==> config.mk <==
export PLATFORM = ihp-sg13g2
export DESIGN_NAME = pcounter_cfg_master
export DESIGN_NICKNAME = d
export VERILOG_FILES = /design/src/rtl/pcounter_cfg_master.sv
export SDC_FILE = /design/constraint.sdc
export NUM_CORES = 1
export LEC_CHECK = 0
export BUFFER_PORTS_ARGS = -buffer_cell sg13g2_buf_2
export CAP_MARGIN = 15
export CORE_ASPECT_RATIO = 0.7
export CORE_MARGIN = 22
export CORE_UTILIZATION = 45
export DETAILED_ROUTE_END_ITERATION = 8
export MAX_ROUTING_LAYER = Metal4
export PLACE_DENSITY_LB_ADDON = 0.15
export SLEW_MARGIN = 25
export SYNTH_ARGS = -nofsm -noshare
export SYNTH_HDL_FRONTEND = slang
export SYNTH_SLANG_ARGS = --single-unit
==> constraint.sdc <==
create_clock -name clk -period 1.05 [get_ports clk]
set_input_delay 0.105 -clock clk [delete_from_list [all_inputs] [get_ports clk]]
set_output_delay 0.105 -clock clk [all_outputs]
set_load 0.05 [all_outputs]
==> src/rtl/pcounter_cfg_master.sv <==
`default_nettype none
// ============================================================================
// Module      : pcounter_cfg_master
// Description : Initiator for the pcounter SRAM-like configuration port.
//               Takes read/write commands on a valid/ready port, issues each
//               one as a single-cycle cfg_enable access, and returns a write
//               ack, captured read data or an address error on a valid/ready
//               response port. One command outstanding at a time.
// Revision    : 1.0 - initial release
// ============================================================================
module pcounter_cfg_master #(
    parameter int ADDR_W     = 3,
    parameter int DATA_W     = 10,
    parameter int NUM_REGS   = 4,
    parameter int RD_LATENCY = 2    // legal range 1..7
) (
    input  logic              clk,
    input  logic              rst,
    // command port
    input  logic              cmd_valid,
    output logic              cmd_ready,
    input  logic              cmd_rd_wr,
    input  logic [ADDR_W-1:0] cmd_addr,
    input  logic [DATA_W-1:0] cmd_wdata,
    // response port
    output logic              rsp_valid,
    input  logic              rsp_ready,
    output logic [DATA_W-1:0] rsp_rdata,
    output logic              rsp_err,
    // pcounter configuration bus
    output logic              cfg_enable,
    output logic              cfg_rd_wr,
    output logic [ADDR_W-1:0] cfg_addr,
    output logic [DATA_W-1:0] cfg_wdata,
    input  logic [DATA_W-1:0] cfg_rdata,
    // status
    output logic              busy
);

    // FSM encoding
    localparam logic [1:0] c_IDLE    = 2'd0;
    localparam logic [1:0] c_ISSUE   = 2'd1;
    localparam logic [1:0] c_WAIT_RD = 2'd2;
    localparam logic [1:0] c_RESP    = 2'd3;

    // A register count larger than the address space decodes every address.
    localparam int              c_NR_CLAMP  = (NUM_REGS > (2 ** ADDR_W)) ? (2 ** ADDR_W) : NUM_REGS;
    localparam logic [ADDR_W:0] c_NUM_REGS  = c_NR_CLAMP[ADDR_W:0];

    // Wait counter is loaded with RD_LATENCY-1 (at most 6) in the issue cycle.
    localparam int              c_CNT_W     = 3;
    localparam logic [c_CNT_W-1:0] c_RD_LOAD = c_CNT_W'(RD_LATENCY - 1);

    logic [1:0]         r_state;
    logic [c_CNT_W-1:0] r_cnt;
    logic               r_cmd_ready;
    logic               r_rsp_valid;
    logic [DATA_W-1:0]  r_rsp_rdata;
    logic               r_rsp_err;
    logic               r_cfg_enable;
    logic               r_cfg_rd_wr;
    logic [ADDR_W-1:0]  r_cfg_addr;
    logic [DATA_W-1:0]  r_cfg_wdata;
    logic               r_busy;

    logic               w_addr_ok;

    // Address decode on the incoming command (zero-extended compare).
    assign w_addr_ok = ({1'b0, cmd_addr} < c_NUM_REGS);

    // Transaction sequencer: every output is a register updated here, so
    // nothing reaches an output combinationally from an input.
    always_ff @(posedge clk or posedge rst) begin
        if (rst) begin
            r_state      <= c_IDLE;
            r_cnt        <= '0;
            r_cmd_ready  <= 1'b1;
            r_rsp_valid  <= 1'b0;
            r_rsp_rdata  <= '0;
            r_rsp_err    <= 1'b0;
            r_cfg_enable <= 1'b0;
            r_cfg_rd_wr  <= 1'b0;
            r_cfg_addr   <= '0;
            r_cfg_wdata  <= '0;
            r_busy       <= 1'b0;
        end else begin
            case (r_state)
                c_IDLE: begin
                    if (cmd_valid) begin
                        r_cmd_ready <= 1'b0;
                        r_busy      <= 1'b1;
                        if (w_addr_ok) begin
                            // The cfg bus fields double as the latched command;
                            // they only change when an access is really issued.
                            r_cfg_rd_wr  <= cmd_rd_wr;
                            r_cfg_addr   <= cmd_addr;
                            r_cfg_wdata  <= cmd_wdata;
                            r_cfg_enable <= 1'b1;
                            r_state      <= c_ISSUE;
                        end else begin
                            // Out-of-range: answer with an error, no bus access.
                            r_rsp_valid <= 1'b1;
                            r_rsp_err   <= 1'b1;
                            r_rsp_rdata <= '0;
                            r_state     <= c_RESP;
                        end
                    end
                end
                c_ISSUE: begin
                    r_cfg_enable <= 1'b0;
                    if (r_cfg_rd_wr) begin
                        r_cnt   <= c_RD_LOAD;
                        r_state <= c_WAIT_RD;
                    end else begin
                        r_rsp_valid <= 1'b1;
                        r_rsp_err   <= 1'b0;
                        r_rsp_rdata <= '0;
                        r_state     <= c_RESP;
                    end
                end
                c_WAIT_RD: begin
                    if (r_cnt == '0) begin
                        r_rsp_rdata <= cfg_rdata;
                        r_rsp_err   <= 1'b0;
                        r_rsp_valid <= 1'b1;
                        r_state     <= c_RESP;
                    end else begin
                        r_cnt <= r_cnt - 1'b1;
                    end
                end
                c_RESP: begin
                    if (rsp_ready) begin
                        r_rsp_valid <= 1'b0;
                        r_cmd_ready <= 1'b1;
                        r_busy      <= 1'b0;
                        r_state     <= c_IDLE;
                    end
                end
                default: begin
                    r_state      <= c_IDLE;
                    r_cmd_ready  <= 1'b1;
                    r_busy       <= 1'b0;
                    r_rsp_valid  <= 1'b0;
                    r_cfg_enable <= 1'b0;
                end
            endcase
        end
    end

    assign cmd_ready  = r_cmd_ready;
    assign rsp_valid  = r_rsp_valid;
    assign rsp_rdata  = r_rsp_rdata;
    assign rsp_err    = r_rsp_err;
    assign cfg_enable = r_cfg_enable;
    assign cfg_rd_wr  = r_cfg_rd_wr;
    assign cfg_addr   = r_cfg_addr;
    assign cfg_wdata  = r_cfg_wdata;
    assign busy       = r_busy;

endmodule
`default_nettype wire

==> ihp-sg13g2_excerpts/config.mk <==
# Some lines of ihp-sg13g2/config.mk
# A value set with ?= is a default, which the design's own settings replace.
export DONT_USE_CELLS += \
sg13g2_lgcp_1 \
sg13g2_sighold \
sg13g2_slgcp_1 \
sg13g2_dfrbp_2
export IO_PLACER_V ?= Metal2
export IO_PLACER_H ?= Metal3
export CORE_MARGIN ?= 17.5
export PLACE_DENSITY ?= 0.65
export MIN_ROUTING_LAYER    ?= Metal2
export MAX_ROUTING_LAYER    ?= Metal5
==> ihp-sg13g2_excerpts/tech.lef <==
# Some lines of ihp-sg13g2/lef/sg13g2_tech.lef
LAYER Metal2
  TYPE ROUTING ;
  DIRECTION VERTICAL ;
  PITCH 0.48 ;
  WIDTH 0.20 ;
END Metal2
LAYER Metal3
  TYPE ROUTING ;
  DIRECTION HORIZONTAL ;
  PITCH 0.42 ;
  WIDTH 0.20 ;
END Metal3
LAYER Metal4
  TYPE ROUTING ;
  DIRECTION VERTICAL ;
  PITCH 0.48 ;
  WIDTH 0.20 ;
END Metal4
LAYER Metal5
  TYPE ROUTING ;
  DIRECTION HORIZONTAL ;
  PITCH 0.42 ;
  WIDTH 0.20 ;
END Metal5
# Some lines of ihp-sg13g2/lef/sg13g2_stdcell.lef
SITE CoreSite
  CLASS CORE ;
  SIZE 0.48 BY 3.78 ;
END CoreSite
==> ihp-sg13g2_excerpts/setRC.tcl <==
# Some lines of ihp-sg13g2/setRC.tcl
# Resistance in kohm and capacitance in pF, per um of wire. Final timing uses extracted values instead.
set_layer_rc -layer Metal2 -resistance 2.53519E-03 -capacitance 1.69121E-04
set_layer_rc -layer Metal3 -resistance 1.54329E-03 -capacitance 1.82832E-04
set_layer_rc -layer Metal4 -resistance 6.31424E-04 -capacitance 1.66454E-04
set_layer_rc -layer Metal5 -resistance 6.84051E-04 -capacitance 8.57431E-05
set_wire_rc -signal -resistance 2.07259E-03 -capacitance 1.73072E-04
set_wire_rc -clock -resistance 2.48603E-03 -capacitance 1.44812E-04
==> ihp-sg13g2_excerpts/cells.lib <==
/* Parts of the Liberty data used for synthesis and timing (excerpt, values as in the source).
   Cells: for some kinds of gate, the type with the most instances after synthesis (run 1). It also
   covers part of the worst setup path after layout (run 1). Delay tables are given for some arcs of
   that path. Where several tables fit an arc's edges, the slowest sets its delay; tables that set
   no delay on this path are left out. Everything else is left out. */
/* ihp-sg13g2/lib/sg13g2_stdcell_typ_1p20V_25C.lib */
library (sg13g2_stdcell_typ_1p20V_25C) {
  delay_model : table_lookup;
  capacitive_load_unit (1,pf);
  leakage_power_unit : "1pW";
  time_unit : "1ns";
  voltage_unit : "1V";
  nom_temperature : 25;
  nom_voltage : 1.2;
  operating_conditions (sg13g2_stdcell_typ_1p20V_25C) {
    process : 1;
    temperature : 25;
    voltage : 1.2;
  }
  lu_table_template (TIMING_DELAY_7x7ds1) {
    variable_1 : input_net_transition;
    variable_2 : total_output_net_capacitance;
  }
  cell (sg13g2_a22oi_1) {
    area : 10.8486;
    pin (Y) {
      direction : "output";
      function : "!((A1*A2)+(B1*B2))";
      timing () {
        related_pin : "B1";
        timing_sense : negative_unate;
        timing_type : combinational;
        when : "(A1 * !A2)";
        cell_rise (TIMING_DELAY_7x7ds1) {
          index_1 ("0.0186, 0.0966, 0.174, 0.3294, 0.6408, 1.263, 2.5074");
          index_2 ("0.001, 0.0234, 0.039, 0.0648, 0.108, 0.18, 0.3");
          values ( \
            "0.0570122, 0.189285, 0.279486, 0.428416, 0.677611, 1.09264, 1.78424", \
            "0.0875936, 0.225227, 0.315707, 0.46484, 0.714441, 1.12967, 1.82213", \
            "0.108453, 0.259634, 0.350844, 0.499918, 0.749359, 1.16515, 1.85599", \
            "0.1374, 0.321113, 0.41991, 0.572738, 0.822456, 1.23777, 1.92887", \
            "0.176961, 0.416226, 0.535882, 0.70812, 0.969771, 1.38781, 2.07851", \
            "0.227735, 0.547114, 0.701041, 0.916426, 1.22169, 1.67299, 2.37297", \
            "0.292571, 0.718108, 0.926576, 1.20906, 1.60081, 2.14383, 2.92616" \
          );
        }
      }
    }
    pin (A1) {
      direction : "input";
      capacitance : 0.00310361;
      rise_capacitance : 0.00308057;
      fall_capacitance : 0.00312665;
    }
    pin (A2) {
      direction : "input";
      capacitance : 0.00309569;
      rise_capacitance : 0.00314706;
      fall_capacitance : 0.00304433;
    }
    pin (B1) {
      direction : "input";
      capacitance : 0.00303787;
      rise_capacitance : 0.00317505;
      fall_capacitance : 0.0029007;
    }
    pin (B2) {
      direction : "input";
      capacitance : 0.00301539;
      rise_capacitance : 0.00307879;
      fall_capacitance : 0.002952;
    }
  }
  cell (sg13g2_and2_1) {
    area : 9.072;
    cell_leakage_power : 137.61;
    pin (X) {
      direction : "output";
      function : "(A*B)";
    }
    pin (A) {
      direction : "input";
      capacitance : 0.00254256;
      rise_capacitance : 0.00254437;
      fall_capacitance : 0.00254074;
    }
    pin (B) {
      direction : "input";
      capacitance : 0.00253612;
      rise_capacitance : 0.0025895;
      fall_capacitance : 0.00248274;
    }
  }
  cell (sg13g2_buf_1) {
    area : 7.2576;
    pin (X) {
      direction : "output";
      function : "A";
      timing () {
        related_pin : "A";
        timing_sense : positive_unate;
        timing_type : combinational;
        cell_rise (TIMING_DELAY_7x7ds1) {
          index_1 ("0.0186, 0.0966, 0.174, 0.3294, 0.6408, 1.263, 2.5074");
          index_2 ("0.001, 0.0234, 0.039, 0.0648, 0.108, 0.18, 0.3");
          values ( \
            "0.0497009, 0.115315, 0.158891, 0.230819, 0.350969, 0.551218, 0.884669", \
            "0.0829743, 0.149228, 0.192875, 0.26469, 0.385024, 0.585176, 0.91895", \
            "0.103788, 0.170779, 0.214343, 0.286279, 0.406452, 0.606907, 0.940268", \
            "0.132908, 0.202704, 0.246186, 0.317797, 0.437829, 0.63809, 0.971759", \
            "0.172056, 0.249008, 0.292117, 0.363637, 0.483223, 0.683356, 1.01661", \
            "0.224761, 0.315172, 0.358203, 0.429152, 0.5489, 0.747993, 1.08054", \
            "0.295565, 0.406667, 0.45348, 0.525325, 0.64542, 0.845755, 1.1786" \
          );
        }
      }
    }
    pin (A) {
      direction : "input";
      capacitance : 0.00226339;
      rise_capacitance : 0.00229273;
      fall_capacitance : 0.00223405;
    }
  }
  cell (sg13g2_dfrbpq_1) {
    area : 48.9888;
    cell_leakage_power : 510.516;
    pin (Q) {
      direction : "output";
      function : "IQ";
    }
    pin (CLK) {
      direction : "input";
      capacitance : 0.00276968;
      rise_capacitance : 0.00296935;
      fall_capacitance : 0.00253673;
    }
    pin (D) {
      direction : "input";
      capacitance : 0.00141962;
      rise_capacitance : 0.00140953;
      fall_capacitance : 0.00142972;
    }
    pin (RESET_B) {
      direction : "input";
      capacitance : 0.00508666;
      rise_capacitance : 0.00509659;
      fall_capacitance : 0.00507838;
    }
    ff (IQ,IQN) {
      clear : "RESET_B'";
      clocked_on : "CLK";
      next_state : "D";
    }
  }
  cell (sg13g2_mux2_1) {
    area : 18.144;
    cell_leakage_power : 246.339;
    pin (X) {
      direction : "output";
      function : "(!S*A0)+(S*A1)";
    }
    pin (A0) {
      direction : "input";
      capacitance : 0.00278055;
      rise_capacitance : 0.00282301;
      fall_capacitance : 0.00273808;
    }
    pin (A1) {
      direction : "input";
      capacitance : 0.00288461;
      rise_capacitance : 0.0029269;
      fall_capacitance : 0.00284232;
    }
    pin (S) {
      direction : "input";
      capacitance : 0.00505031;
      rise_capacitance : 0.00509659;
      fall_capacitance : 0.00500403;
    }
  }
  cell (sg13g2_nor2_1) {
    area : 7.2576;
    pin (Y) {
      direction : "output";
      function : "!(A+B)";
      timing () {
        related_pin : "A";
        timing_sense : negative_unate;
        timing_type : combinational;
        cell_fall (TIMING_DELAY_7x7ds1) {
          index_1 ("0.0186, 0.0966, 0.174, 0.3294, 0.6408, 1.263, 2.5074");
          index_2 ("0.001, 0.0234, 0.039, 0.0648, 0.108, 0.18, 0.3");
          values ( \
            "0.025147, 0.0766595, 0.111257, 0.168277, 0.263659, 0.422567, 0.687349", \
            "0.0514367, 0.123247, 0.160424, 0.218452, 0.313842, 0.472716, 0.7375", \
            "0.0665129, 0.158645, 0.202051, 0.265063, 0.362905, 0.521918, 0.786488", \
            "0.0866908, 0.21205, 0.267323, 0.343777, 0.45335, 0.618683, 0.883989", \
            "0.113926, 0.290583, 0.365769, 0.466, 0.602317, 0.793894, 1.07699", \
            "0.148626, 0.400171, 0.507214, 0.64446, 0.829718, 1.07396, 1.41199", \
            "0.191444, 0.541828, 0.697173, 0.897456, 1.15292, 1.49153, 1.93182" \
          );
        }
      }
    }
    pin (A) {
      direction : "input";
      capacitance : 0.00304068;
      rise_capacitance : 0.00301218;
      fall_capacitance : 0.00306918;
    }
    pin (B) {
      direction : "input";
      capacitance : 0.00291906;
      rise_capacitance : 0.00299277;
      fall_capacitance : 0.00284534;
    }
  }
  cell (sg13g2_o21ai_1) {
    area : 9.072;
    cell_leakage_power : 126.64;
    pin (Y) {
      direction : "output";
      function : "!((A1+A2)*B1)";
    }
    pin (A1) {
      direction : "input";
      capacitance : 0.00337155;
      rise_capacitance : 0.00346418;
      fall_capacitance : 0.00327892;
    }
    pin (A2) {
      direction : "input";
      capacitance : 0.0033406;
      rise_capacitance : 0.00352754;
      fall_capacitance : 0.00315366;
    }
    pin (B1) {
      direction : "input";
      capacitance : 0.00320963;
      rise_capacitance : 0.00329962;
      fall_capacitance : 0.00311964;
    }
  }
}
# [After elaboration in Yosys (flattened, before gate mapping)]
# Index checks and enable logic that the tools add are counted.
# Widths: inputs -> output; s select.
[totals] regBits=34 inputBits=28 output_inout_bits=29 elab_cells=68
[op_classes] addsub=1 n_lt_le_gt_ge=1 eq_ne=11 n_mux=31 reduce_logical=13
[op_table] operator="$mux 10" n=4
[op_table] operator="$pmux 10 s3" n=1
[op_table] operator="$ne 2x2->1 const B" n=8
[op_table] operator="$reduce_and 3->1" n=5
[op_table] operator="$mux 1" n=13
[op_table] operator="$reduce_and 5->1" n=2
[op_table] operator="$mux 2" n=4
[op_table] operator="$pmux 2 s4" n=1
[op_table] operator="$mux 3" n=2
[op_table] operator="$pmux 1 s2" n=3
[op_table] operator="$pmux 3 s2" n=1
[op_table] operator="$reduce_bool 2->1" n=3
[op_table] operator="$eq 2x2->1 const B" n=2
[op_table] operator="$pmux 1 s4" n=1
[op_table] operator="$logic_not 3->1" n=1
[op_table] operator="$lt 3x3->1 const B" n=1
[op_table] operator="$pmux 1 s3" n=1
[op_table] operator="$reduce_bool 3->1" n=1
[op_table] operator="$sub 3x1->3 const B" n=1
[op_table] operator="$eq 2x1->1 const B" n=1
[op_table] operator="$logic_not 2->1" n=1

# [Logic depth before layout (Yosys ltp)]
# Gate-level depths: netlist (run 1).
[depth] ltp_word=4 depth_mapped=5 mapped_depth_nobuf=4

# [Worst setup path after synthesis (run 1)]
# Ideal clock, no wire load.
[synth_timing] path_type="register -> register" start="reg r_cfg_rd_wr, in the netlist cfg_rd_wr" end="reg r_rsp_rdata[0], in the netlist rsp_rdata[0]" setup_ps=123 t_arrival_ps=949 required_time_ps=927 path_slack_ps=-23 stages_incl_launch_ff=6 n_path_buf=1 synth_period_minus_slack_ps=1073 path_cell_list="dfrbpq_1 nor2_2 a22oi_1 nor2b_2 buf_8 mux2_1"
[synth_between] elab_chain_len=2
[synth_lines] element="start, declared" line_no="61" text="logic r_cfg_rd_wr;"
[synth_lines] element="start signal, assigned" line_no="95" text="r_cfg_rd_wr <= cmd_rd_wr;"
[synth_lines] element="$ne 2x2->1 (no source line)"
[synth_lines] element="$reduce_and 5->1 (no source line)"
[synth_lines] element="end signal, assigned" line_no="123" text="r_rsp_rdata <= cfg_rdata;"
[synth_lines] element="end, declared" line_no="58" text="logic [DATA_W-1:0] r_rsp_rdata;"
# Every way passes these cells.
# A chain may end at the register's enable or synchronous reset.

# [Worst setup path in the final report (run 1)]
[layout_timing] start="reg r_state[1]" end="reg r_rsp_rdata[0], in the netlist rsp_rdata[0]"
[layout_between] elab_chain_len=3 word_cells_on_any_way=10 classes_between="6 x eq/ne; 1 x mux; 3 x reduce/logical"
[layout_lines] element="start, declared" line_no="54" text="logic [1:0] r_state;"
[layout_lines] element="start signal, assigned" line_no="75" text="r_state <= c_IDLE;"
[layout_lines] element="start signal, assigned" line_no="99" text="r_state <= c_ISSUE;"
[layout_lines] element="start signal, assigned" line_no="105" text="r_state <= c_RESP;"
[layout_lines] element="$eq 2x1->1 (tied with other cells)" line_no="87" text="case (r_state)"
[layout_lines] element="$ne 2x2->1 (no source line) or $reduce_bool 3->1 (tied branches)"
[layout_lines] element="$reduce_and 5->1 (no source line)"
# Parallel ways exist; a longest one is shown, timed or not.

# [Use of the excerpt's cells after synthesis (run 1)]
[synth_cells_by_type] lib_cell="dfrbpq_1" n=34 total_area_um2=1665.6
[synth_cells_by_type] lib_cell="mux2_1" n=23 total_area_um2=417.3
[synth_cells_by_type] lib_cell="and2_1" n=13 total_area_um2=117.9
[synth_cells_by_type] lib_cell="o21ai_1" n=8 total_area_um2=72.6
[synth_cells_by_type] lib_cell="a22oi_1" n=5 total_area_um2=54.2
[synth_cells_by_type] lib_cell="nor2_1" n=3 total_area_um2=21.8
[synth_cells_by_type] lib_cell="buf_1" n=1 total_area_um2=7.3
[synth_cells_by_type] lib_cell="types not in the excerpt (16)" n=33 total_area_um2=342.9
[synth_cells_by_type] lib_cell="all cells" n=120 total_area_um2=2699.6

# [Slew, load and delay along the final worst setup path (run 1)]
# Loads are pin plus wire capacitance. Wire resistance can move a delay away from a plain table lookup.
[layout_launch] path_type="register -> register" launch_clock_arrival_ns=0.2239
[layout_arcs] lib_cell="dfrbpq_2" pins="CLK to Q" edges="rise to rise" wire_delay_in_ns=0.0000 in_slew_ns=0.0400 fanout=6 load_pF=0.0262 cell_delay_ns=0.2172 t_out_ns=0.4411
[layout_arcs] lib_cell="nor2_1" pins="A to Y" edges="rise to fall" wire_delay_in_ns=0.0002 in_slew_ns=0.0646 fanout=2 load_pF=0.0110 cell_delay_ns=0.0690 t_out_ns=0.5102
[layout_arcs] lib_cell="a22oi_1" pins="B1 to Y" edges="fall to rise" wire_delay_in_ns=0.0001 in_slew_ns=0.0510 fanout=2 load_pF=0.0072 cell_delay_ns=0.1069 t_out_ns=0.6173
[layout_arcs] lib_cell="nor2b_2" pins="B_N to Y" edges="rise to rise" wire_delay_in_ns=0.0000 in_slew_ns=0.1003 fanout=3 load_pF=0.0125 cell_delay_ns=0.1518 t_out_ns=0.7692
[layout_arcs] lib_cell="buf_1" pins="A to X" edges="rise to rise" wire_delay_in_ns=0.0001 in_slew_ns=0.0693 fanout=3 load_pF=0.0197 cell_delay_ns=0.1262 t_out_ns=0.8955
[layout_arcs] lib_cell="mux2_1" pins="S to X" edges="rise to fall" wire_delay_in_ns=0.0002 in_slew_ns=0.0880 fanout=1 load_pF=0.0042 cell_delay_ns=0.1777 t_out_ns=1.0734
[layout_capture] t_arrival_ns=1.0734 required_time_ns=1.1597 path_slack_ns=0.0863

==> summary by stage, run 1 <==
Critical path
At the worst endpoint, the required time is 1.16 ns. The setup path with the least slack is of type flip-flop to flip-flop. The signal arrival time at the worst endpoint is 1.07 ns. The number of cells traversed by the worst register-to-register path is 5. The internal reg-to-reg setup slack is 0.09 ns.

The critical path depth in cells is 5. The number of buffers and inverters on the critical path is 1. The startpoint kind of the worst setup timing path is a flip-flop.

The start point of the critical path is r_state[1]$_DFFE_PP0P_. The maximum fanout along the worst path is 6. The delay of the slowest critical-path stage is 0.22 ns. The critical-path cell with the highest stage delay is sg13g2_dfrbpq_2. The capturing instance or port of the critical path is rsp_rdata[0]$_DFFE_PP0P_. In this run the critical register-to-register path is launched from r_state[1]$_DFFE_PP0P_.

Walking the worst path, the cells encountered are nor2_1 > a22oi_1 > nor2b_2 > buf_1 > mux2_1. The endpoint kind of the worst setup timing path is a flip-flop. The critical path's top delay family is flip-flops.

In this run the critical register-to-register path is captured at rsp_rdata[0]$_DFFE_PP0P_.

Timing
The number of max-fanout violations in the final report is 0. On the final layout, the worst clock skew is 0.002459 ns. Derived from the worst setup path, the maximum achievable clock frequency is 1038 MHz. Hold timing on the final database bottoms out at a slack of 0.06884 ns. Counting I/O delays and the setup requirement, the final critical path takes 0.9637 ns. The number of slew-limit violations in the final report is 0. The final period utilization is 91.78%.

The actual transition at the worst max-transition pin is 0.2264 ns. The number of hold violations in the final report is 0. Setup violations remaining at the end of the flow were counted as 0. Setup repair after global routing left no endpoint under its margin. The normalized max-slew margin is 90.97%.

Clock tree
The later pin in the worst-skew pair is clocked with a latency of 0.23 ns. The CTS sink count is 34. The depth of the CTS H-tree is 3. The tree is rooted in a sg13g2_buf_4.

The CTS buffer count is 9. The longest clock path from root to sink contains 2 buffers. TritonCTS built the clock tree. The clock-pin slew of the registers on the worst-case setup and hold paths is 0.04 ns.

Layout
In the final design database the tool counted 227 nets. Cells with a size suffix above 1 make up 38.92% of the layout. 0 antenna diodes ended up in the layout. The layout-stage area growth over the synthesis result is 26.48%.

Yosys
The number of warnings printed during yosys synthesis is 1. After synthesis, the cell types taking the most area are sg13g2_dfrbpq_1 (62%), sg13g2_mux2_1 (15%), sg13g2_and2_1 (4.4%). The synthesized design contains 34 register bits.

Summing the areas of all xor and xnor instances in the mapped netlist gives 0% of the synthesized area. The synthesized-area fraction occupied by ao, oa, aoi and oai cells is 5.907%. Each instance of the synthesized netlist takes up on average 22.50 µm². The share of the synthesized area in the top cell type is 61.70%. The most used flip-flop cell after synthesis is sg13g2_dfrbpq_1. The number of nets produced by synthesis is 148. The mux contribution to synthesized area is 15.46%.

The distinct cell type count of the synthesized netlist is 23. The post-synthesis instance area is 0.002700 mm². After synthesis, the largest family of logic cells by area is multiplexers. After technology mapping, the gate count stands at 120.

The sequential element share of the synthesized area is 61.70%. The post-synthesis share of cell area spent on and, or, nand and nor gates is 12.10%. Of all cell types, the one taking the most synthesized area is sg13g2_dfrbpq_1.

GRT
The global-route wire length before repair is 8.280 mm. In this run the most used layer during global routing was Metal2. In the global route stage, Metal3 resource usage came out at 8.899%.

For this run the aggregate overflow at the end of global routing stands at 0. The Metal2 layer usage reported by global route is 13.06%. Entering global routing, the biggest net connects 9 pins. The via count of the first global-routing pass is 1,226. The total global routing track utilization is 7.442%. The initial antenna violation count is 0. Global routing consumed, on the Metal4 layer, 0% of the routing resources.

Run
Max-cap violations in this run came to 0.

Pwr
In this run the static leakage power is 157.8 nW. After layout, the design draws a total of 0.005664 W. The power density relative to cell area is 1659 mW/mm². The peak supply drop is 7.363 mV.

Route
Dividing the detail-routed wire length by the instance count gives 26.73 µm. The via density per instance is 5.315. The DRC violation count after routing is 0. The first routing iteration left 52 violations. The post-route antenna net violation count is 0. Before antenna repair, the detailed router went through 4 iterations.

Wires add up to 5.427 mm. The routed layout has 1,079 vias.

Floorplan
For this configuration, the core starts out at a cell density of 48.44%. In this run the count of I/O pins placed on the die edge is 57. The horizontal die dimension is 136.6 µm. From bottom edge to top edge, the die measures 108.8 µm. In this run the core area contains 16 standard-cell rows. The die covers 0.01486 mm². The inserted tap cell count is 0. The core region is 0.005574 mm².

Place
The placed wire-length estimate is 4.433 mm. The number of buffer cells added on primary ports is 56. At the end of routability-driven placement, the weighted congestion stood at 0.7019.

Min path
The worst hold path class is input pin to flip-flop.

Outcome
The run finished with clean final reports.
==> where the power goes <==
part	switching, W	total [W]	internal (W)
Sequential	0.000199	0.00274	0.00254
Combinational	0.00141	0.00229	0.000881
Clock	0.000310	0.000640	0.000330
==> area by class of cell <==
| class | instances | area [µm²] |
|---|---|---|
| Inverter | 7 | 38.10 |
| Sequential cell | 34 | 1669 |
| Clock buffer | 9 | 130.6 |
| Multi-Input combinational cell | 74 | 903.6 |
| Timing Repair Buffer | 73 | 640.5 |
| Fill cell | 287 | 2159 |
| Clock inverter | 6 | 32.66 |
==> synth_stat cells (2+ instances only) <==
master / number
sg13g2_nand2_1: 4
sg13g2_nor2b_1: 2
sg13g2_nand2b_1: 2
sg13g2_mux2_1: 23
sg13g2_dfrbpq_1: 34
sg13g2_nor2_2: 2
sg13g2_nor2_1: 3
sg13g2_o21ai_1: 8
sg13g2_a22oi_1: 5
sg13g2_nor2b_2: 2
sg13g2_nand3_1: 2
sg13g2_buf_8: 3
sg13g2_and2_1: 13
sg13g2_a21oi_1: 2
sg13g2_inv_1: 7
==> stage by stage <==
step | setup TNS (ns) | instances | setup slack [ns] | util [%] | instance area, µm²
after CTS | 0 | 202 | 0.007408 | 61.07 | 3404
after global routing | 0 | 203 | 0.02876 | 61.26 | 3415
after detailed placement | -0.1055 | 186 | -0.02091 | 58.01 | 3233
after global placement | 0 | 186 | 0.04787 | 58.01 | 3233
after floorplan | 0 | 120 | 0.08888 | - | 2702
final | 0 | 203 | 0.08628 | 61.26 | 3415
==> metal layers <==
metal,wire (µm),vias to the layer above
Metal4,28,0
Metal3,2487,8
Metal1,-,596
Metal2,2911,475
Metal5,0,-
==> layout by cell type, fill, tap and decap left out, drive strengths merged <==
cell type and instances:
inv 13, or2 1, nor3 2, dfrbpq 34, a21oi 2, a22oi 5, and2 14, mux2 23
buf 82, nand2b 2, nor2 5, nand2 5, a221oi 1, o21ai 8, nor2b 4, nand3 2
==> cells by family after synthesis <==
kind of cell	after synthesis
multiplexers	23
AND/OR/NAND/NOR	35
AO/OA/AOI/OAI	16
buffers and inverters	12
flip-flops	34
==> registers in the layout, summed over array words and instances, names as in the netlist <==
register,count
rsp_valid,1
cfg_rd_wr,1
cfg_addr,3
busy,1
cfg_enable,1
r_state,2
rsp_err,1
cmd_ready,1
rsp_rdata,10
cfg_wdata,10
r_cnt,3
==> worst min-delay path by stage <==
stage,end,depth (start not counted),start
after floorplan,r_state[1]$_DFFE_PP0P_,2,cmd_addr[2]
after global placement,cfg_addr[2]$_DFFE_PP0P_,1,cfg_addr[2]$_DFFE_PP0P_
after detailed placement,cfg_addr[2]$_DFFE_PP0P_,1,cfg_addr[2]$_DFFE_PP0P_
after CTS,cfg_wdata[9]$_DFFE_PP0P_,2,cmd_wdata[9]
after global routing,cfg_wdata[6]$_DFFE_PP0P_,2,cmd_wdata[6]
final,cfg_rd_wr$_DFFE_PP0P_,2,cmd_rd_wr
==> timing repair <==
action | CTS | global route
setup endpoints to repair | 8 | 10
hold buffers | 0 | 0
setup buffers | 1 | 1
pin swaps | 0 | 1
gates resized for setup | 0 | 2
gates cloned | 0 | 0
Note: power is estimated with default switching activity, not from simulation.
==> run 2: changes to the inputs <==
--- a/config.mk
+++ b/config.mk
@@ -7,9 +7,11 @@
 export LEC_CHECK = 0
 export BUFFER_PORTS_ARGS = -buffer_cell sg13g2_buf_2
 export CAP_MARGIN = 15
+export CELL_PAD_IN_SITES_DETAIL_PLACEMENT = 0
+export CELL_PAD_IN_SITES_GLOBAL_PLACEMENT = 1
 export CORE_ASPECT_RATIO = 0.7
 export CORE_MARGIN = 22
-export CORE_UTILIZATION = 45
+export CORE_UTILIZATION = 40
 export DETAILED_ROUTE_END_ITERATION = 8
 export MAX_ROUTING_LAYER = Metal4
 export PLACE_DENSITY_LB_ADDON = 0.15
==> run 2 against run 1 <==
- sequential power about the same
- combinational power increased by 2%
- critical path depth unchanged
- via count decreased by 1.6%
- clock skew increased by 0.0018 ns
- clock-buffer cell count unchanged
- sequential cell count unchanged
- cell area increased by 0.96%
- maximum frequency decreased by 2.4%
- routed wire length decreased by 0.70%
- global-route usage decreased by 0.60 points
- non-clock buffer count increased by 1
- largest cell class unchanged
- highest routed layer unchanged
==> summary by stage, run 2 (synthesized netlist as in run 1, its figures left out) <==
Floorplan
After floorplanning, the core was divided into 18 placement rows. The area enclosed by the die boundary is 0.01603 mm². The horizontal die dimension is 142.2 µm. For this design the top-level I/O count stands at 57. The inserted tap cell count is 0. The starting density of the core is 40.52%.

The core region area is 0.006662 mm². The y dimension of the die is 112.7 µm.

Route
The routed design uses 21 µm of Metal4 wire. After detailed routing, the number of remaining DRC violations is 0. The routed design uses 2.553 mm of Metal3 wire. The number of DRC violations after detailed-routing iteration 0 is 45. The final wirelength is 5.389 mm. The via density per instance is 5.206. The Metal2 layer wirelength in the final routing is 2.814 mm. The average detailed-routed wire length per instance is 26.42 µm. The first TritonRoute pass finished after 4 iterations. The post-route antenna net violation count is 0.

The via count is 1,062.

GRT
The initial antenna violation count is 0. Global routing used 6.846% of the available tracks across all layers. The via count of the first global-routing pass is 1,226. The total congestion overflow after global routing is 0.

Entering global routing, the biggest net connects 9 pins. The global-route wire length before repair is 7.970 mm.

Timing
For the final database, setup skew stands at 0.004283 ns. Headroom to the max-slew limit came out at 91.13%. The total negative slack for setup checks is 0 ns. The number of max-fanout violations in the final report is 0.

The actual transition at the worst max-transition pin is 0.2224 ns. The number of slew-limit violations in the final report is 0. Setup violations remaining at the end of the flow were counted as 0. Subtracting the final worst setup slack from the clock period gives 0.9873 ns.

The worst path uses 94.03% of the clock period. The number of hold violations in the final report is 0. The upper clock frequency limit is 1013 MHz. Setup repair after global routing left no endpoint under its margin.

Critical path
The required time of the critical path is 1.16 ns. STA puts the critical path data arrival time at 1.09 ns. STA classifies the critical path startpoint as a flip-flop.

The critical path is of the flip-flop to flip-flop type. The maximum fanout along the worst path is 8. The endpoint kind of the worst setup timing path is a flip-flop.

Outcome
The run finished with clean final reports.

Layout
Of the cells placed in the final design, the portion with a size suffix greater than 1 is 40.20%. Registers take 0.001667 mm². In the layout the commonest cells are sg13g2_buf_2 (63), sg13g2_dfrbpq_1 (33), sg13g2_mux2_1 (23), sg13g2_and2_1 (13), sg13g2_inv_1 (13). The number of nets in the final layout is 228.

The layout-stage area growth over the synthesis result is 27.69%. The most common cell after layout, fill and taps aside is sg13g2_buf_2. The layout filler cell count is 382.

The multi-input logic area is 910.8 µm². The diode insertion count for antenna repair is 0.

Pwr
In this run, the clock network consumes 11.3% of the power. The logic gate share of total power is 40.8%. The internal power of the cells totals 0.003787 W. In this run the power density over the cells is 1654 mW/mm². The analysis attributes to cell leakage a power of 221.1 nW.

In this run switching power makes up 33.59% of total power. The overall power of the completed layout is 0.005703 W. The peak supply drop is 21.68 mV.

The net switching power is 0.001916 W. The part of the power in registers is 47.9%.

Run
The number of violations of the max-capacitance limit is 0.

Place
The global placer's final weighted congestion is 0.6914. The placed wire-length estimate is 4.364 mm. The number of buffer cells added on primary ports is 56.

Clock tree
The number of clock buffers added by TritonCTS is 9. In this run the deepest clock path goes through 2 buffers. Clock-pin slew was measured on the worst setup and hold paths at 0.04 ns. In this run the clock root is driven by a sg13g2_buf_4. The clock reaches the later pin of the worst-skew pair after 0.22 ns. TritonCTS built the clock tree. Clock tree synthesis found a total of 34 sinks. The depth of the CTS H-tree is 3.

Min path
The worst hold path class is input pin to flip-flop.
-- run 2: cell count changes in the layout (fill, tap and decap cells not counted), sizes merged --
cell	change
buf	+1
-- run 2: per-layer routing --
layer	vias up	global-route usage [%]	share of wire, %
Metal4	0	0	0.39
Metal5	-	-	0
Metal2	457	11.62	52
Metal3	5	8.397	47
Metal1	600	-	-
-- run 2: final cells by class --
type	count	share of cell area [%]
multi-input cells	74	26.42
repair buffers	74	19.37
clock inverters	6	0.9474
inverters	7	1.105
flip-flops and latches	34	48.37
clock buffers	9	3.789
-- run 2: path summary, 6_finish.rpt --
check	start	to	slack [ns]	cells after the start
worst max-delay path	r_state[1]$_DFFE_PP0P_	rsp_rdata[4]$_DFFE_PP0P_	0.06	5
worst min-delay path	cmd_wdata[8]	cfg_wdata[8]$_DFFE_PP0P_	0.07	2
worst max register to register	r_state[1]$_DFFE_PP0P_	rsp_rdata[4]$_DFFE_PP0P_	0.06	5
worst min register to register	cfg_addr[2]$_DFFE_PP0P_	cfg_addr[2]$_DFFE_PP0P_	0.29	1
max in group asynchronous	rst	cfg_wdata[5]$_DFFE_PP0P_	0.56	4
min in group asynchronous	rst	rsp_rdata[7]$_DFFE_PP0P_	0.14	2
-- run 2: through the flow --
step	worst slack [ns]	area (µm²)	instances	util [%]	hold WS, ns
3_5_place_dp	0.04004	3262	188	48.97	0.2759
6_report	0.06273	3447	204	51.74	0.07021
3_3_place_gp	0.09067	3262	188	48.97	0.2637
5_1_grt	0.002369	3447	204	51.74	0.03717
2_1_floorplan	0.08888	2702	120	-	0.2158
4_1_cts	0.02799	3426	203	51.42	0.05239
-- run 2: worst max-delay path, cell delays in order (launching register included) --
cell and delay, ns:
sg13g2_dfrbpq_1 0.22, sg13g2_nor2_1 0.07, sg13g2_a22oi_1 0.12, sg13g2_nor2b_2 0.18, sg13g2_buf_8 0.11, sg13g2_mux2_1 0.16
-- run 2: timing repair --
action / 4_1_cts / 5_1_grt
setup endpoints to repair: 0 / 19
hold buffers: 0 / 0
setup buffers: 0 / 1
gates resized for setup: 0 / 5
-- run 2: power by group through the flow --
| stage | logic [W] | clock network [W] | registers [W] |
|---|---|---|---|
| final | 0.00233 | 0.000647 | 0.00273 |
| after global placement | 0.00230 | 0 | 0.00274 |
| after CTS | 0.00234 | 0.000673 | 0.00274 |
| after detailed placement | 0.00233 | 0 | 0.00276 |
| after floorplan | 0.000957 | 0 | 0.00351 |
| after global routing | 0.00248 | 0.000731 | 0.00278 |
==> run 3: changes to the inputs <==
--- a/config.mk
+++ b/config.mk
@@ -5,12 +5,12 @@
 export SDC_FILE = /design/constraint.sdc
 export NUM_CORES = 1
 export LEC_CHECK = 0
+export ABC_AREA = 1
 export BUFFER_PORTS_ARGS = -buffer_cell sg13g2_buf_2
 export CAP_MARGIN = 15
 export CELL_PAD_IN_SITES_DETAIL_PLACEMENT = 0
 export CELL_PAD_IN_SITES_GLOBAL_PLACEMENT = 1
 export CORE_ASPECT_RATIO = 0.7
-export CORE_MARGIN = 22
 export CORE_UTILIZATION = 40
 export DETAILED_ROUTE_END_ITERATION = 8
 export MAX_ROUTING_LAYER = Metal4
==> run 3 against run 2 <==
- synthesized cell count rose by 27%
- via count rose by 14%
- core utilization rose by 1.2 points
- area after synthesis rose by 6.5%
- final cell count rose by 15%
- non-clock buffer count fell by 2
- die area fell by 9.9%
- global-route usage rose by 1.2 points
- combinational power barely moved
- maximum frequency rose by 2.9%
- cell area rose by 5.3%
==> summary by stage, run 3 <==
Outcome
The flow ran to the end, and the final reports show no timing, DRC or antenna violations.

Pwr
The part of the power in registers is 47.5%. The relative contribution of the clock network to total power is 11.5%. The net switching power is 0.002047 W. The share of total power dissipated in combinational logic is 41.0%. The internal power is 0.003633 W.

The leakage power is 219.5 nW. Power spread over the standard cell area amounts to 1564 mW/mm². In this run switching power makes up 36.04% of total power.

The peak supply drop is 14.28 mV.

Timing
The number of slew-limit violations in the final report is 0. The actual transition at the worst max-transition pin is 0.2193 ns. Setup total negative slack on the finished layout was measured at 0 ns. Final hold analysis gives a worst-case slack of 0.07539 ns. The number of max-fanout violations in the final report is 0. The worst pin sits at a relative slew slack of 91.25%. Setup violations remaining at the end of the flow were counted as 0.

The worst-case clock skew is 0.004945 ns. Setup repair after global routing left no endpoint under its margin. Of the available clock period, the critical path in the final layout requires 91.35%. The number of hold violations in the final report was 0.

For this run, the top clock speed supported by timing is 1043 MHz. Counting I/O delays and the setup requirement, the final critical path takes 0.9592 ns.

Floorplan
In this run the core area contains 18 standard-cell rows. The area enclosed by the die boundary is 0.01444 mm². The starting density of the core is 41.93%.

In this run the vertical extent of the chip is 105.9 µm. The horizontal die dimension is 136.3 µm. The design received a total of 0 well taps at floorplan.

For this design the top-level I/O count stands at 57. The core region area is 0.006858 mm².

Yosys
The distinct cell type count of the synthesized netlist is 22. Counting every instance in the synthesized netlist gives 152. The post-synthesis instance area is 0.002876 mm².

The dominant cell type by area after synthesis is sg13g2_dfrbpq_1. The average instance in the mapped netlist occupies 18.92 µm². The cell with the most instances after synthesis is sg13g2_dfrbpq_1. Sorting the synthesized cells by area gives the leading types as sg13g2_dfrbpq_1 (58%), sg13g2_nand2_2 (8.3%), sg13g2_mux2_1 (8.2%). The most used flip-flop cell after synthesis is sg13g2_dfrbpq_1. The commonest cells after synthesis are sg13g2_dfrbpq_1 (34), sg13g2_nand2_2 (22), sg13g2_nand2_1 (20).

For this run, the number of Yosys warnings is 1. After synthesis, flip-flops and latches occupy 57.92% of the total area. The number of nets produced by synthesis is 180.

After synthesis the netlist holds a flip-flop and latch count of 34. Of the post-synthesis cell area, the dominant cell type holds 57.92%.

Run
Across the run, the number of max-cap violations was 0.

Min path
The end point of the most critical hold path is cfg_wdata[3]$_DFFE_PP0P_. The path class of the tightest hold or removal check is input pin to flip-flop. In this run the most critical hold path is launched from cmd_wdata[3]. The worst hold path passes through 2 cells.

Layout
From synthesis to final layout, the design area changed by 26.25%. Leaving out fill and tap cells, the most frequent cell in the layout is sg13g2_buf_2. The diode insertion count for antenna repair is 0. The top cell types in the final layout, fill and taps aside, are sg13g2_buf_2 (62), sg13g2_dfrbpq_1 (32), sg13g2_nand2_2 (22), sg13g2_nand2_1 (20), sg13g2_inv_1 (17). After the last flow step, the layout net total stands at 258.

At the end of the flow the core is filled with cells to 52.94%. The filler cells instantiated in the layout total 414. In the final layout, the share of cells above drive strength 1 is 44.87%.

Clock tree
The clock tree from TritonCTS is done. After clock tree synthesis, the clock-pin slew on the worst setup and hold paths is 0.04 ns. Buffers inserted to repair hold after CTS numbered 0.

The clock passes through at most 2 buffers. Buffers added to address setup during post-CTS repair amount to 0. The depth of the CTS H-tree is 3. The root buffer cell chosen for the clock tree is sg13g2_buf_4. The CTS buffer count is 9. The latest clock arrival within the worst-skew pair is 0.22 ns. Counting every sink on the clock net gives 34.

GRT
The maximum number of pins on one net before global-route repair is 9. The total global routing track utilization is 8.037%. Global routing finished with a remaining overflow of 0. The initial antenna violation count is 0. The global-route wire length before repair is 8.784 mm. The via count of the first global-routing pass is 1,353.

Route
After detailed routing, the number of remaining DRC violations is 0. The routed layout has 1,210 vias. The post-route antenna net violation count is 0. Summed over all nets, wire length on Metal3 after detailed routing comes to 2.444 mm. In this run, the number of DRC markers left after iteration 0 of detailed routing was 38.

The via density per instance is 5.171. Routed signal wires occupy layers up through Metal4. After detailed routing, the average wire length per cell comes to 24.12 µm. The Metal2 layer wirelength in the final routing is 3.178 mm. The count of TritonRoute iterations in the first routing pass is 4. After detailed routing, the Metal4 layer carries 21 µm of wire. The routed design has 5.644 mm of wire.

Critical path
The number of buffers and inverters on the critical path is 1. The critical-path cell with the highest stage delay is sg13g2_dfrbpq_2. The startpoint identified for the worst register-to-register timing path is r_state[0]$_DFFE_PP0P_. In this run the worst path has a maximum fanout of 8. The signal arrival time at the worst endpoint is 1.07 ns.

The cell family contributing the most delay on the critical path is simple AND/OR/NAND/NOR gates. The number of cells traversed by the worst register-to-register path is 7. The reg-to-reg endpoint is rsp_rdata[7]$_DFFE_PP0P_.

The setup path with the least slack is of type flip-flop to flip-flop. Walking the worst path, the cells encountered are nor2_2 > nand2_2 > nand2_1 > nor2b_2 > buf_4 > nand3_1 > nand2_2. The worst setup path is captured at a flip-flop. The startpoint kind of the worst setup timing path is a flip-flop. For the worst setup path, the data required time is 1.16 ns. By instance count, the cell type seen most on the critical path is sg13g2_nand2_2. The delay of the slowest critical-path stage is 0.24 ns.

For flop-to-flop paths, the worst setup slack is 0.09 ns.

Place
Detailed placement finished with a half-perimeter wire length of 4.562 mm. In this run the tool buffered the top-level ports with 56 buffer cells. The global placer's final weighted congestion is 0.6502.
-- run 3: changes by cell type after synthesis, moves of 3 or more --
cell	before	now
sg13g2_mux2_1	23	13
sg13g2_o21ai_1	8	5
sg13g2_nand2_2	1	22
sg13g2_a22oi_1	5	2
sg13g2_and2_1	13	1
sg13g2_nand3_1	2	13
sg13g2_nor2b_1	2	11
sg13g2_nand2_1	4	20
sg13g2_inv_1	7	11
-- run 3: repair_timing --
action / CTS / global route
resized for setup: 0 / 4
endpoints found under the hold margin: 0 / 0
endpoints found under the setup margin: 0 / 18
-- run 3: logic make-up after synthesis --
logic type	synth area share (%)
buffers and inverters	5.741
flip-flops	57.92
AND/OR/NAND/NOR	24.23
AO/OA/AOI/OAI	3.909
multiplexers	8.202
-- run 3: layer usage --
layer | vias to the layer above | track usage (%)
Metal2 | 525 | 14.10
Metal1 | 676 | -
Metal5 | - | -
Metal4 | 0 | 0
Metal3 | 9 | 9.545
-- run 3: cell type report --
cell class                      count  area, µm²  share of cell area (%)
Sequential cell                    34       1669                   45.98
Timing Repair Buffer               72      675.0                   18.59
Clock inverter                      6      32.66                  0.8996
Clock buffer                        9      130.6                   3.598
Inverter                           13      78.02                   2.149
Multi-Input combinational cell    100       1045                   28.79
-- run 3: through the flow --
stage / power (W) / cells / area [µm²] / setup slack [ns]
2_1_floorplan: 0.004444 / 152 / 2876 / 0.08466
3_3_place_gp: 0.005005 / 219 / 3456 / 0.04296
3_5_place_dp: 0.005049 / 219 / 3456 / 0.02510
4_1_cts: 0.005710 / 234 / 3620 / 0.008353
5_1_grt: 0.005997 / 234 / 3631 / 0.004195
6_report: 0.005680 / 234 / 3631 / 0.09085
-- run 3: worst max path at each step --
| stage | start | endpoint | slack [ns] | depth (start not counted) |
|---|---|---|---|---|
| finish | r_state[0]$_DFFE_PP0P_ | rsp_rdata[7]$_DFFE_PP0P_ | 0.09 | 7 |
| global route | r_state[0]$_DFFE_PP0P_ | rsp_rdata[7]$_DFFE_PP0P_ | 0.004 | 7 |
| CTS | r_state[0]$_DFFE_PP0P_ | rsp_rdata[7]$_DFFE_PP0P_ | 0.008 | 7 |
| detailed placement | r_state[1]$_DFFE_PP0P_ | rsp_rdata[7]$_DFFE_PP0P_ | 0.03 | 7 |
| global placement | r_state[1]$_DFFE_PP0P_ | rsp_rdata[8]$_DFFE_PP0P_ | 0.04 | 7 |
| floorplan | cfg_rd_wr$_DFFE_PP0P_ | rsp_err$_DFFE_PP0P_ | 0.08 | 6 |
-- run 3: power by group through the flow --
stage                     logic [W]  clock network, W  registers [W]
after floorplan             0.00109                 0        0.00335
after global placement      0.00230                 0        0.00270
after detailed placement    0.00234                 0        0.00271
after CTS                   0.00234          0.000670        0.00270
after global routing        0.00252          0.000730        0.00275
final                       0.00233          0.000652        0.00270
